### config.mk
export PLATFORM = asap7
export DESIGN_NAME = bit32_shift_left_logical_seq
export DESIGN_NICKNAME = d
export VERILOG_FILES = /design/src/rtl/alu_pkg.sv /design/src/rtl/bit32_shift_left_logical_01.sv /design/src/rtl/bit32_shift_left_logical_seq.sv
export SDC_FILE = /design/constraint.sdc
export NUM_CORES = 1
export LEC_CHECK = 0
export ABC_CLOCK_PERIOD_IN_PS = 680
export BUFFER_PORTS_ARGS = -buffer_cell BUFx2_ASAP7_75t_R
export CAP_MARGIN = 20
export CELL_PAD_IN_SITES_DETAIL_PLACEMENT = 1
export CELL_PAD_IN_SITES_GLOBAL_PLACEMENT = 2
export CORE_MARGIN = 1
export CORE_UTILIZATION = 38
export CORNER = WC
export CTS_CLUSTER_DIAMETER = 25
export DETAILED_ROUTE_END_ITERATION = 10
export PLACE_DENSITY_LB_ADDON = 0.05
export SYNTH_ARGS = -nofsm -noshare
export SYNTH_HDL_FRONTEND = slang
export SYNTH_HIERARCHICAL = 1
export SYNTH_MINIMUM_KEEP_SIZE = 0
export SYNTH_SLANG_ARGS = --single-unit
### constraint.sdc
# times in ps, capacitances in fF
create_clock -name clk -period 680 [get_ports clk]
set_input_delay 170 -clock clk [delete_from_list [all_inputs] [get_ports clk]]
set_output_delay 170 -clock clk [all_outputs]
set_load 2 [all_outputs]
### src/rtl/alu_pkg.sv
// Shared ALU definitions: datapath widths and the iterative shifter state encoding.
package alu_pkg;
  localparam int WIDTH = 32;
  localparam int SHW   = 5;

  typedef enum logic [1:0] {
    ST_IDLE  = 2'd0,
    ST_SHIFT = 2'd1,
    ST_DONE  = 2'd2
  } shift_state_e;
endpackage : alu_pkg

### src/rtl/bit32_shift_left_logical_01.sv
// Combinational 1-bit left shift stage: one mux2_1 per bit, zero fill into bit 0.
module bit32_shift_left_logical_01
  import alu_pkg::*;
#(
  parameter int W = WIDTH
) (
  input  logic [W-1:0] a,
  input  logic         b,
  output logic [W-1:0] c
);

  genvar i;
  generate
    for (i = 0; i < W; i++) begin : g_mux
      if (i == 0) begin : g_lsb
        assign c[0] = b ? 1'b0 : a[0];
      end else begin : g_bit
        assign c[i] = b ? a[i-1] : a[i];
      end
    end
  endgenerate

endmodule : bit32_shift_left_logical_01

### src/rtl/bit32_shift_left_logical_seq.sv
// Iterative shift-left-logical unit: one bit per cycle, start/busy/done handshake.
module bit32_shift_left_logical_seq
  import alu_pkg::*;
#(
  parameter int WIDTH_P = WIDTH,
  parameter int SHW_P   = SHW
) (
  input  logic               clk,
  input  logic               rst,
  input  logic               start,
  input  logic [WIDTH_P-1:0] a,
  input  logic [SHW_P-1:0]   shamt,
  output logic               busy,
  output logic               done,
  output logic [WIDTH_P-1:0] result
);

  shift_state_e       r_state;
  logic [WIDTH_P-1:0] r_data;
  logic [SHW_P-1:0]   r_cnt;
  logic [WIDTH_P-1:0] r_result;
  logic               r_busy;
  logic               r_done;
  logic [WIDTH_P-1:0] w_shifted;
  logic               w_shift_en;

  assign w_shift_en = (r_state == ST_SHIFT);

  bit32_shift_left_logical_01 #(
    .W (WIDTH_P)
  ) u_stage (
    .a (r_data),
    .b (w_shift_en),
    .c (w_shifted)
  );

  // Operands are only taken in IDLE or DONE, so back-to-back ops need no bubble.
  always_ff @(posedge clk) begin
    if (rst) begin
      r_state  <= ST_IDLE;
      r_data   <= '0;
      r_cnt    <= '0;
      r_result <= '0;
      r_busy   <= 1'b0;
      r_done   <= 1'b0;
    end else begin
      case (r_state)
        ST_IDLE, ST_DONE: begin
          if (start) begin
            r_data <= a;
            r_cnt  <= shamt;
            if (shamt == '0) begin
              r_state  <= ST_DONE;
              r_result <= a;
              r_busy   <= 1'b0;
              r_done   <= 1'b1;
            end else begin
              r_state <= ST_SHIFT;
              r_busy  <= 1'b1;
              r_done  <= 1'b0;
            end
          end else begin
            r_state <= ST_IDLE;
            r_busy  <= 1'b0;
            r_done  <= 1'b0;
          end
        end
        ST_SHIFT: begin
          r_data <= w_shifted;
          r_cnt  <= r_cnt - SHW_P'(1);
          if (r_cnt == SHW_P'(1)) begin
            r_state  <= ST_DONE;
            r_result <= w_shifted;
            r_busy   <= 1'b0;
            r_done   <= 1'b1;
          end else begin
            r_state <= ST_SHIFT;
            r_busy  <= 1'b1;
            r_done  <= 1'b0;
          end
        end
        default: begin
          r_state <= ST_IDLE;
          r_busy  <= 1'b0;
          r_done  <= 1'b0;
        end
      endcase
    end
  end

  assign busy   = r_busy;
  assign done   = r_done;
  assign result = r_result;

endmodule : bit32_shift_left_logical_seq

# Word-level counts from Yosys, hierarchy flattened
# Cells that the tools add are included.
[totals] register_bits=72 input_bits=40 output_inout_bits=34 word_cells=39
[classes] addsub=1 n_eq_ne=6 muxes=20 n_reduce_logical=6
[op_table] cell="$mux W32" n=3
[op_table] cell="$pmux W32 S2" n=1
[op_table] cell="$pmux W31 S2" n=1
[op_table] cell="$mux W31" n=1
[op_table] cell="$pmux W5 S2" n=1
[op_table] cell="$mux W1" n=6
[op_table] cell="$mux W2" n=3
[op_table] cell="$ne A2 B2 Y1 const B" n=3
[op_table] cell="$eq A5 B1 Y1 const B" n=1
[op_table] cell="$logic_not A5 Y1" n=1
[op_table] cell="$mux W5" n=1
[op_table] cell="$sub A5 B1 Y5 const B" n=1
[op_table] cell="$pmux W1 S2" n=2
[op_table] cell="$pmux W2 S2" n=1
[op_table] cell="$reduce_and A4 Y1" n=1
[op_table] cell="$eq A2 B1 Y1 const B" n=1
[op_table] cell="$eq A2 B2 Y1 const B" n=1
[op_table] cell="$logic_not A2 Y1" n=1
[op_table] cell="$reduce_and A2 Y1" n=1
[op_table] cell="$reduce_bool A2 Y1" n=1
[op_table] cell="$reduce_or A2 Y1" n=1

# Logic depth before layout (Yosys ltp)
# Gate-level depths: netlist of the first run.
[depth] depth_word=4 ltp_mapped=13 ltp_nobuf=8

# By module
# The synthesis of the first run kept the hierarchy.
[modules_own_cells] mod="bit32_shift_left_logical_seq" n_inst=1 cells_per_inst=474 area_per_inst_um2=62.111 seq_area_each_um2=20.704
[modules_own_cells] mod="bit32_shift_left_logical_01" n_inst=1 cells_per_inst=70 area_per_inst_um2=6.692 seq_area_each_um2=0.000

# Least setup slack after synthesis of the first run
# Ideal clock, no wire load.
[synth_timing] path_kind="reg-to-reg" from="register r_state[0]" to="register r_data[30]" setup_ps=8.5 arrival_time_ps=556.9 required_ps=671.5 path_slack_ps=114.6 stages_incl_launch_ff=14 n_path_buf=5 synth_period_minus_slack_ps=565.4 cell_sequence="DFFHQNx1 -> INVx2 -> BUFx6f -> NAND2x2 -> BUFx6f -> BUFx3 -> INVx1 -> INVx2 -> BUFx3 -> AO21x2 -> AND3x1 -> AO21x1 -> OA211x2 -> BUFx2"
[synth_via] word_cells_on_any_way=8 cone_classes="eq/ne (3); mux (1); reduce/logical (4)"
[synth_lines] item="start, declared" line_no="bit32_shift_left_logical_seq.sv:18" source="shift_state_e r_state;"
[synth_lines] item="start signal, assigned" line_no="bit32_shift_left_logical_seq.sv:40" source="r_state <= ST_IDLE;"
[synth_lines] item="start signal, assigned" line_no="bit32_shift_left_logical_seq.sv:53" source="r_state <= ST_DONE;"
[synth_lines] item="start signal, assigned" line_no="bit32_shift_left_logical_seq.sv:58" source="r_state <= ST_SHIFT;"
[synth_lines] item="$eq A2 B1 Y1 *" line_no="bit32_shift_left_logical_seq.sv:27" source="assign w_shift_en = (r_state == ST_SHIFT);"
[synth_lines] item="named net w_shift_en" line_no="bit32_shift_left_logical_seq.sv:25" source="logic w_shift_en;"
[synth_lines] item="$reduce_bool A2 Y1 (no line)"
[synth_lines] item="$reduce_and A2 Y1 (no line)"
[synth_lines] item="end signal, assigned" line_no="bit32_shift_left_logical_seq.sv:69" source="r_data <= w_shifted;"
[synth_lines] item="end, declared" line_no="bit32_shift_left_logical_seq.sv:19" source="logic [WIDTH_P-1:0] r_data;"
# Mark *: on every way through the listed nets, which the timed path passes. The rest lies on a longest branch.
# A chain may end at the register's enable or synchronous reset.

==> flow_summary.rst, run 1 <==
.. list-table::
   :header-rows: 1

   * - Metric
     - Value
   * - Most numerous cell on the critical path
     - BUFx2_ASAP7_75t_R
   * - Core ar.
     - 177 um^2
   * - Share of synthesized cell area in full adder, half adder and majority cells
     - 0
   * - Cell-by-cell listing of the critical path
     - INVx2, BUFx2, BUFx2
   * - Share of power burned in the clock network
     - 0.297
   * - Cell with the largest stage delay on the worst path
     - BUFx2_ASAP7_75t_R
   * - Startpoint Class
     - register
   * - Setup Viol. Count Final
     - 0
   * - Sequential cell area
     - 20.7 um^2
   * - Final Cycle Share
     - 0.911
   * - Combinational Power Share
     - 0.278
   * - Most common library cells after synthesis
     - 71 x DFFHQNx1_ASAP7_75t_R, 68 x INVx1_ASAP7_75t_R, 66 x OA211x2_ASAP7_75t_R, 36 x AO21x1_ASAP7_75t_R, 36 x BUFx2_ASAP7_75t_R
   * - Simple logic cell fraction of the synthesized area
     - 0.189
   * - End-of-flow core utilization
     - 0.399
   * - Dominant combinational cell family by area after synthesis
     - compound AO/OA/AOI/OAI gates
   * - Switching fraction of total power
     - 0.280
   * - Cell with the most instances after synthesis
     - DFFHQNx1_ASAP7_75t_R
   * - Kind of end point of the critical path
     - primary output
   * - Sequential element share of the synthesized area
     - 0.301
   * - Leakage
     - 925 nW
   * - Longest individual stage delay on the worst path
     - 125 ps
   * - Kind of critical path
     - register to primary output
   * - TritonCTS clock tree
     - done
   * - Horiz. Die Dim
     - 15.5 um
   * - Wire length of the first global-routing pass
     - 2.43 mm
   * - Worst IR drop on VDD
     - 1.25 mV
   * - Number of H-tree levels
     - 3
   * - Unrepaired setup endpoints after global routing
     - no
   * - Post-synthesis area per instance
     - 0.126 um^2
   * - Synthesis warning total
     - 33
   * - Starting utilization of the core area
     - 0.388
   * - Number of input and output port buffers inserted
     - 73
   * - Area used by multi-input combinational logic
     - 35.8 um^2
   * - Number of pins exceeding their max-slew limit in the final report
     - 0
   * - Worst rel slew slack
     - 0.275
   * - Part of the power in registers
     - 0.425
   * - HPWL reported at the end of detailed placement
     - 913 um
   * - Switching power
     - 0.0744 mW
   * - Final Hold Fails
     - 0
   * - Post-synthesis cell type with the largest combined area
     - DFFHQNx1_ASAP7_75t_R
   * - Number of sinks handled by clock tree synthesis
     - 71
   * - Status
     - complete, no violations
   * - Data arrival time of the worst path
     - 449 ps
   * - Global placer's final weighted congestion
     - 0.513
   * - Clock Skew
     - 4.98 ps
   * - Clock network latency to the later pin of the worst-skew pair
     - 91 ps
   * - Setup Fix Bufs, Post-CTS
     - 0
   * - Number of hold-repair buffers added at the cts stage
     - 0
   * - Clock root buffer
     - BUFx4_ASAP7_75t_R
   * - Number of buffers added by the clock tree synthesis step
     - 9
   * - Top cells by area in the synthesized netlist
     - DFFHQNx1_ASAP7_75t_R 30%, OA211x2_ASAP7_75t_R 11%, AO31x2_ASAP7_75t_R 11%, BUFx6f_ASAP7_75t_R 6.6%, AO21x1_ASAP7_75t_R 4.6%
   * - Post-detailed-route DRC marker count
     - 0
   * - PostCTS Resize Cnt
     - 0
   * - Number of vias in the routed layout
     - 4703
   * - XOR/XNOR share of the synthesized area
     - 0
   * - Number of primary I/O pins
     - 74
   * - Initial DRC count
     - 94
   * - Instance count of the mapped netlist
     - 544
   * - Ratio of routed vias to standard cells
     - 7.15
   * - Proportion of register bits with asynchronous set or reset after synthesis
     - 0
   * - Die outline height
     - 15.5 um
   * - Row Count
     - 49
   * - Syn nets
     - 584
   * - Die area
     - 239 um^2
   * - Aggregate routed wire length
     - 1.54 mm
   * - Count of state elements after synthesis
     - 71
   * - Post-synthesis instance area
     - 68.8 um^2
   * - Areal power density over the cells
     - 3750 nW/um^2
   * - Post-route ant nets
     - 0
   * - Hold Crit Class
     - register to register
   * - Clock input transition at the sequential cells of the worst setup and hold paths
     - 33 ps
   * - Mean routed wirelength per cell
     - 2.35 um
   * - Vias in the first global route
     - 4747
   * - Total congestion overflow after global routing
     - 0
   * - Detailed Routing Iterations Pass 1
     - 3
   * - Maximum frequency from static timing analysis
     - 1610 MHz
   * - Area share of the largest cell type after synthesis
     - 0.301
   * - Proportion of layout cells with a drive suffix above 1
     - 0.541
   * - Fill cell instance count of the final layout
     - 1103
   * - Buffers from clock root to sink, at most
     - 2
   * - Nets@finish
     - 596
   * - Global Route Usage Sum
     - 0.0794
   * - Maximum fanout along the worst path
     - 36
   * - Maxcap violations
     - 0
   * - Compound-Gate Fraction of Synth Area
     - 0.331
   * - Worst Max-Slew Pin Slew
     - 232 ps
   * - Clock period minus final worst setup slack
     - 619 ps
   * - Required time worst endpoint
     - 510 ps
   * - Most used DFF post-synth
     - DFFHQNx1_ASAP7_75t_R
   * - Design internal power
     - 0.190 mW
   * - Number of different library cells in the post-synthesis netlist
     - 28
   * - Final-layout setup total negative slack
     - 0 ps
   * - Maximum number of pins on one net before global-route repair
     - 68
   * - Area Growth Syn to Fin
     - 2.84%
   * - Final antenna diode count
     - 0
-- through the flow --
stage	setup slack [ps]	hold slack, ps	area (um^2)	power [mW]	std cells
floorplan	115	101	68.8	0.197	544
global placement	149	109	68.7	0.190	643
detailed placement	147	109	68.7	0.191	643
CTS	53.0	108	70.8	0.267	658
global route	39.3	108	70.8	0.274	658
finish	60.7	110	70.8	0.265	658
-- final timing paths --
check / end / cells past startpoint / start / slack, ps
min: r_cnt[2] / 2 / r_cnt[2] / 110
max reg2reg: r_data[16] / 4 / done / 147
min reg2reg: r_cnt[2] / 2 / r_cnt[2] / 110
max: busy / 3 / r_state[0] / 61
-- final cells by class --
type / instances / share of cell area
flip-flops and latches: 71 / 0.293
repair buffers: 83 / 0.0870
clock buffers: 15 / 0.0291
multi-input cells: 321 / 0.506
well taps: 98 / 0.0404
inverters: 70 / 0.0445
-- placed cells by master (no fill, tap or decap), drive strengths merged --
cell    synthesis  final
BUF            82     98
DFFHQN         71     71
INV            70     70
OA211          66     66
AO21           66     66
AND2           36     36
AND3           33     33
OR2            33     33
NOR2           32     32
AO31           32     32
OR3             5      5
AOI21           5      5
NAND2           4      4
AOI22           2      2
AO32            2      2
OA21            2      2
OR5             1      1
OAI21           1      1
AND4            1      1
-- logic make-up (layout without fill, tap and decap cells) --
logic type	after synthesis	in the layout
AOI/OAI and AO/OA	176	176
DFF	71	71
buffers and inverters	152	168
and+or+nand+nor	145	145
-- power by group through the flow --
stage	logic (mW)	registers, mW	clock network (mW)
2_1_floorplan	0.0807	0.116	0
3_3_place_gp	0.0738	0.117	0
3_5_place_dp	0.0740	0.117	0
4_1_cts	0.0743	0.113	0.0803
5_1_grt	0.0780	0.113	0.0830
6_report	0.0739	0.113	0.0787
-- registers in the layout, indices dropped and copies added, names as in the netlist --
signal   cells
r_cnt        5
r_state      1
result      32
r_data      32
done         1
-- per-layer routing --
metal,up-vias,GRT usage,wire [um]
M7,-,0,0
M2,2657,0.179,683
M4,44,0.0248,70
M1,1829,-,-
M6,0,0,0
M3,173,0.163,750
M5,0,0.0175,39
-- critical path: cells and delay by family (launching register included) --
kind / cells / cell delay, ps
flip-flops: 1 / 121
buffers and inverters: 3 / 235
No activity file was read; power rests on OpenSTA's default activity.
==> inputs of run 2 (changes only) <==
Settings changed: CORE_UTILIZATION 38 to 39, CTS_BUF_LIST set to BUFx4_ASAP7_75t_R BUFx8_ASAP7_75t_R.
==> flow_summary.rst, run 2 (synthesized netlist as in run 1, its figures left out) <==
.. list-table::
   :header-rows: 1

   * - Metric
     - Value
   * - Area after detailed placement
     - 68.7 um^2 (about the same)
   * - Wire length of the first global-routing pass
     - 2.39 mm (was 2.43 mm)
   * - Routed wire length on M3
     - 717 um (was 750 um)
   * - Detailed Routing Iterations Pass 1
     - 3 (unchanged)
   * - Number of vias in the routed layout
     - 4679 (was 4703)
   * - Buffers from clock root to sink, at most
     - 2 (unchanged)
   * - Die outline height
     - 15.3 um (was 15.5 um)
   * - Leakage
     - 912 nW (was 925 nW)
   * - Clock Skew
     - 5.84 ps (was 4.98 ps)
   * - Number of primary I/O pins
     - 74 (unchanged)
   * - Core ar.
     - 171 um^2 (was 177 um^2)
   * - Most used cells in the layout excluding fill and tap cells
     - 77 x BUFx2_ASAP7_75t_R, 70 x DFFHQNx1_ASAP7_75t_R, 66 x INVx1_ASAP7_75t_R, 66 x OA211x2_ASAP7_75t_R, 36 x AO21x1_ASAP7_75t_R (was 78 x BUFx2_ASAP7_75t_R, 70 x DFFHQNx1_ASAP7_75t_R, 66 x INVx1_ASAP7_75t_R, 66 x OA211x2_ASAP7_75t_R, 36 x AO21x1_ASAP7_75t_R)
   * - Post-route ant nets
     - 0 (unchanged)
   * - Number of hold-repair buffers added at the cts stage
     - 0 (unchanged)
   * - Required time worst endpoint
     - 752 ps (was 510 ps)
   * - Aggregate routed wire length
     - 1.53 mm (was 1.54 mm)
   * - Proportion of layout cells with a drive suffix above 1
     - 0.542 (was 0.541)
   * - Final Cycle Share
     - 0.807 (was 0.911)
   * - Row Count
     - 48 (was 49)
   * - Vias in the first global route
     - 4687 (was 4747)
   * - Clock period minus final worst setup slack
     - 549 ps (was 619 ps)
   * - TritonCTS clock tree
     - done (unchanged)
   * - Total congestion overflow after global routing
     - 0 (unchanged)
   * - Data arrival time of the worst path
     - 621 ps (was 449 ps)
   * - Clock network latency to the later pin of the worst-skew pair
     - 92 ps (was 91 ps)
   * - Number of buffers added by the clock tree synthesis step
     - 9 (unchanged)
   * - Design area
     - 70.2 um^2 (was 70.8 um^2)
   * - Setup Viol. Count Final
     - 0 (unchanged)
   * - Worst IR drop on VDD
     - 0.983 mV (was 1.25 mV)
   * - Final-layout setup total negative slack
     - 0 ps (unchanged)
   * - Area Growth Syn to Fin
     - 2.03% (was 2.84%)
   * - PostCTS Resize Cnt
     - 0 (unchanged)
   * - Unrepaired setup endpoints after global routing
     - no (unchanged)
   * - Starting utilization of the core area
     - 0.401 (was 0.388)
   * - Die area
     - 234 um^2 (was 239 um^2)
   * - Number of H-tree levels
     - 3 (unchanged)
   * - Horiz. Die Dim
     - 15.3 um (was 15.5 um)
   * - Initial DRC count
     - 76 (was 94)
   * - Worst Max-Slew Pin Slew
     - 228 ps (was 232 ps)
   * - Global placer's final weighted congestion
     - 0.514 (was 0.513)
   * - Number of pins exceeding their max-slew limit in the final report
     - 0 (unchanged)
   * - Clock input transition at the sequential cells of the worst setup and hold paths
     - 35 ps (was 33 ps)
   * - Post-detailed-route DRC marker count
     - 0 (unchanged)
   * - Final Hold Fails
     - 0 (unchanged)
   * - Global Route Usage Sum
     - 0.0821 (was 0.0794)
   * - Non-filler cells, final
     - 657 (was 658)
   * - Routed length on M4
     - 73 um (was 70 um)
   * - Kind of end point of the critical path
     - register (was primary output)
   * - Maximum number of pins on one net before global-route repair
     - 67 (was 68)
   * - Mean routed wirelength per cell
     - 2.33 um (was 2.35 um)
   * - Hold Crit Class
     - input port to register (was register to register)
   * - Nets@finish
     - 596 (unchanged)
   * - M2 Wirelength
     - 687 um (was 683 um)
   * - Clock root buffer
     - BUFx4_ASAP7_75t_R (unchanged)
   * - Kind of critical path
     - register to register (was register to primary output)
   * - HPWL reported at the end of detailed placement
     - 914 um (was 913 um)
   * - Most common cell after layout, fill and taps aside
     - BUFx2_ASAP7_75t_R (unchanged)
   * - Maxcap violations
     - 0 (unchanged)
   * - Ratio of routed vias to standard cells
     - 7.12 (was 7.15)
   * - Startpoint Class
     - register (unchanged)
   * - Maximum fanout along the worst path
     - 66 (was 36)
   * - Worst rel slew slack
     - 0.288 (was 0.275)
   * - Maximum frequency from static timing analysis
     - 1820 MHz (was 1610 MHz)
   * - Areal power density over the cells
     - 3540 nW/um^2 (was 3750 nW/um^2)
   * - Number of sinks handled by clock tree synthesis
     - 71 (unchanged)
   * - Final antenna diode count
     - 0 (unchanged)
   * - Status
     - complete, no violations (unchanged)
   * - Setup Fix Bufs, Post-CTS
     - 0 (unchanged)
   * - Count of placed standard cells including taps
     - 641 (was 643)
   * - Number of input and output port buffers inserted
     - 73 (unchanged)
## run 2: critical path, stage by stage, from the launching register on
cell and delay (ps):
DFFHQNx1_ASAP7_75t_R 121, INVx2_ASAP7_75t_R 67, NAND2x2_ASAP7_75t_R 38, BUFx5_ASAP7_75t_R 92
AND2x2_ASAP7_75t_R 128, OA211x2_ASAP7_75t_R 72
## run 2: worst paths after layout
check / from / endpoint / slack [ps] / depth (start not counted)
setup / recovery: r_state[0] / r_data[11] / 131 / 5
hold reg to reg: r_cnt[4] / r_cnt[4] / 110 / 2
setup reg to reg: r_state[0] / r_data[11] / 131 / 5
hold / removal: shamt[4] / r_cnt[4] / 110 / 3
## run 2: per-stage QoR
stage                     power, mW  utilization  worst slack [ps]  hold WS (ps)
after floorplan               0.197            -               115           101
after global placement        0.190        0.401               134           108
after detailed placement      0.190        0.401               131           110
after global routing          0.257        0.409               100           103
after CTS                     0.250        0.409               128           106
final                         0.249        0.409               131           110
## run 2: cell type report
type	count	area (um^2)
fill	1111	101
multi-input combinational	321	35.8
sequential	71	20.7
timing repair buffer	83	6.20
inverter	70	3.15
tap	96	2.80
clock buffer	10	1.09
clock inverter	6	0.423
## run 2: routing by layer
metal,share of wire,vias to the layer above,global-route usage
M7,0,-,0
M6,0,0,0
M5,0.032,0,0.0259
M4,0.048,48,0.0194
M3,0.47,162,0.159
M2,0.45,2639,0.196
M1,-,1830,-
## run 2: report_power, final
group,leakage (nW),switching (mW),total [mW],internal [mW]
clock,24.2,0.0372,0.0623,0.0251
sequential,191,0.00388,0.113,0.109
combinational,697,0.0363,0.0736,0.0366
==> inputs of run 3 (changes only) <==
Settings changed: ABC_CLOCK_PERIOD_IN_PS 680 to 490, CORE_UTILIZATION 39 to 35.
Clock period 680 ps to 490 ps, I/O delays scaled along.
==> flow_summary.rst, run 3 (synthesized netlist as in run 1, its figures left out) <==
.. list-table::
   :header-rows: 1

   * - Metric
     - Value
   * - Status
     - complete, no violations (unchanged)
   * - Clock network latency to the later pin of the worst-skew pair
     - 92 ps (about the same)
   * - Area used by multi-input combinational logic
     - 35.8 um^2 (unchanged)
   * - Number of cells on the critical path
     - 3 (was 5)
   * - Maximum number of pins on one net before global-route repair
     - 67 (unchanged)
   * - Wire length of the first global-routing pass
     - 2.46 mm (was 2.39 mm)
   * - Cell count of the worst reg-to-reg path
     - 5 (unchanged)
   * - Area Growth Syn to Fin
     - 3.92% (was 2.03%)
   * - Unrepaired setup endpoints after global routing
     - no (unchanged)
   * - Aggregate routed wire length
     - 1.55 mm (was 1.53 mm)
   * - Worst rel slew slack
     - 0.523 (was 0.288)
   * - Cell-by-cell listing of the critical path
     - BUFx6f, INVx1, BUFx2 (was INVx2, NAND2x2, BUFx5, AND2x2, OA211x2)
   * - Vias in the first global route
     - 4705 (was 4687)
   * - Final-layout setup total negative slack
     - 0 ps (unchanged)
   * - Area after detailed placement
     - 69.8 um^2 (was 68.7 um^2)
   * - Sequential cell area
     - 20.7 um^2 (unchanged)
   * - HPWL reported at the end of detailed placement
     - 956 um (was 914 um)
   * - Clock Skew
     - 6.84 ps (was 5.84 ps)
   * - Number of vias in the routed layout
     - 4685 (was 4679)
   * - Clock root buffer
     - BUFx4_ASAP7_75t_R (unchanged)
   * - Maxcap violations
     - 0 (unchanged)
   * - Hold Crit Class
     - input port to register (unchanged)
   * - Final worst hold slack
     - 62.2 ps (was 110 ps)
   * - Data arrival time of the worst path
     - 345 ps (was 621 ps)
   * - Required time worst endpoint
     - 368 ps (was 752 ps)
   * - Cell family contributing the most delay on the critical path
     - buffers and inverters (was simple AND/OR/NAND/NOR gates)
   * - Proportion of layout cells with a drive suffix above 1
     - 0.547 (was 0.542)
   * - Buffers & Inverters on Critical Path
     - 3 (was 2)
   * - Post-detailed-route DRC marker count
     - 0 (unchanged)
   * - Number of sinks handled by clock tree synthesis
     - 71 (unchanged)
   * - Hold path depth
     - 3 (unchanged)
   * - Startpoint Class
     - register (unchanged)
   * - Detailed Routing Iterations Pass 1
     - 3 (unchanged)
   * - Setup Fix Bufs, Post-CTS
     - 0 (unchanged)
   * - Global placer's final weighted congestion
     - 0.517 (was 0.514)
   * - Nets@finish
     - 602 (was 596)
   * - Setup Viol. Count Final
     - 0 (unchanged)
   * - Horiz. Die Dim
     - 16.0 um (was 15.3 um)
   * - Kind of end point of the critical path
     - primary output (was register)
   * - Final antenna diode count
     - 0 (unchanged)
   * - Cell with the largest stage delay on the worst path
     - DFFHQNx2_ASAP7_75t_R (was AND2x2_ASAP7_75t_R)
   * - Initial DRC count
     - 95 (was 76)
   * - Kind of critical path
     - register to primary output (was register to register)
   * - Core ar.
     - 193 um^2 (was 171 um^2)
   * - Die area
     - 257 um^2 (was 234 um^2)
   * - Non-filler cells, final
     - 669 (was 657)
   * - Number of primary I/O pins
     - 74 (unchanged)
   * - Final Hold Fails
     - 0 (unchanged)
   * - Post-route ant nets
     - 0 (unchanged)
   * - Die outline height
     - 16.0 um (was 15.3 um)
   * - Worst Max-Slew Pin Slew
     - 153 ps (was 228 ps)
   * - Areal power density over the cells
     - 4910 nW/um^2 (was 3540 nW/um^2)
   * - Starting utilization of the core area
     - 0.357 (was 0.401)
   * - TritonCTS clock tree
     - done (unchanged)
   * - Global Route Usage Sum
     - 0.0746 (was 0.0821)
   * - Clock period minus final worst setup slack
     - 468 ps
   * - Count of placed standard cells including taps
     - 653 (was 641)
   * - Maximum frequency from static timing analysis
     - 2140 MHz
   * - Design area
     - 71.5 um^2 (was 70.2 um^2)
   * - Number of pins exceeding their max-slew limit in the final report
     - 0 (unchanged)
   * - Most common cell after layout, fill and taps aside
     - BUFx2_ASAP7_75t_R (unchanged)
   * - Most used cells in the layout excluding fill and tap cells
     - 75 x BUFx2_ASAP7_75t_R, 70 x DFFHQNx1_ASAP7_75t_R, 66 x INVx1_ASAP7_75t_R, 66 x OA211x2_ASAP7_75t_R, 36 x AO21x1_ASAP7_75t_R (was 77 x BUFx2_ASAP7_75t_R, 70 x DFFHQNx1_ASAP7_75t_R, 66 x INVx1_ASAP7_75t_R, 66 x OA211x2_ASAP7_75t_R, 36 x AO21x1_ASAP7_75t_R)
   * - Number of H-tree levels
     - 3 (unchanged)
   * - Fill cell instance count of the final layout
     - 1187 (was 1111)
   * - Final Cycle Share
     - 0.955
   * - Longest individual stage delay on the worst path
     - 108 ps (was 128 ps)
   * - Maximum fanout along the worst path
     - 38 (was 66)
   * - Number of buffers added by the clock tree synthesis step
     - 9 (unchanged)
   * - Mean routed wirelength per cell
     - 2.32 um (was 2.33 um)
   * - Number of input and output port buffers inserted
     - 73 (unchanged)
   * - Row Count
     - 51 (was 48)
   * - Leakage
     - 941 nW (was 912 nW)
   * - Worst IR drop on VDD
     - 1.16 mV (was 0.983 mV)
   * - Ratio of routed vias to standard cells
     - 7.00 (was 7.12)
   * - Clock input transition at the sequential cells of the worst setup and hold paths
     - 36 ps (was 35 ps)
   * - Total congestion overflow after global routing
     - 0 (unchanged)
   * - Buffers from clock root to sink, at most
     - 2 (unchanged)
[run 3: report_power, final]
part	total, mW	switching, mW	internal (mW)
registers	0.156	0.00459	0.151
logic	0.105	0.0519	0.0524
clock network	0.0901	0.0470	0.0431
total	0.351	0.103	0.246
[run 3: routing by layer]
metal  wire length [um]  part of all wire  global-route usage
M7                    0                 0                   0
M5                   48             0.031              0.0229
M2                  695              0.45               0.174
M3                  730              0.47               0.148
M4                   78             0.050              0.0171
M6                    0                 0                   0
[run 3: area by class of cell]
cell class,instances,area share
inverter,70,0.0461
clock inverter,1,0.000816
multi-input combinational,321,0.501
clock buffer,15,0.0214
timing repair buffer,89,0.0993
sequential,71,0.290
tap,102,0.0416
[run 3: worst min-delay path, cell delays in order]
cell and delay (ps):
BUFx2_ASAP7_75t_R 25, AOI22x1_ASAP7_75t_R 16, AOI21x1_ASAP7_75t_R 14
[run 3: per-stage QoR]
| step | total power [mW] | setup WS, ps | utilization |
|---|---|---|---|
| 2_1_floorplan | 0.277 | -18.6 | - |
| 3_5_place_dp | 0.267 | 41.1 | 0.363 |
| 4_1_cts | 0.354 | 0.496 | 0.371 |
| 5_1_grt | 0.364 | 5.97 | 0.371 |
| 3_3_place_gp | 0.266 | 43.9 | 0.363 |
| 6_report | 0.351 | 22.2 | 0.371 |
[run 3: final timing paths]
path,startpoint,end,slack (ps)
worst max-delay path,done,done,22
worst min-delay path,shamt[4],r_cnt[4],62
worst max register to register,done,r_data[9],36
worst min register to register,r_cnt[4],r_cnt[4],106
[run 3: repair_timing]
item,CTS,global route
gates resized for setup,4,2
endpoints found under the setup margin,2,2
hold buffers,0,0
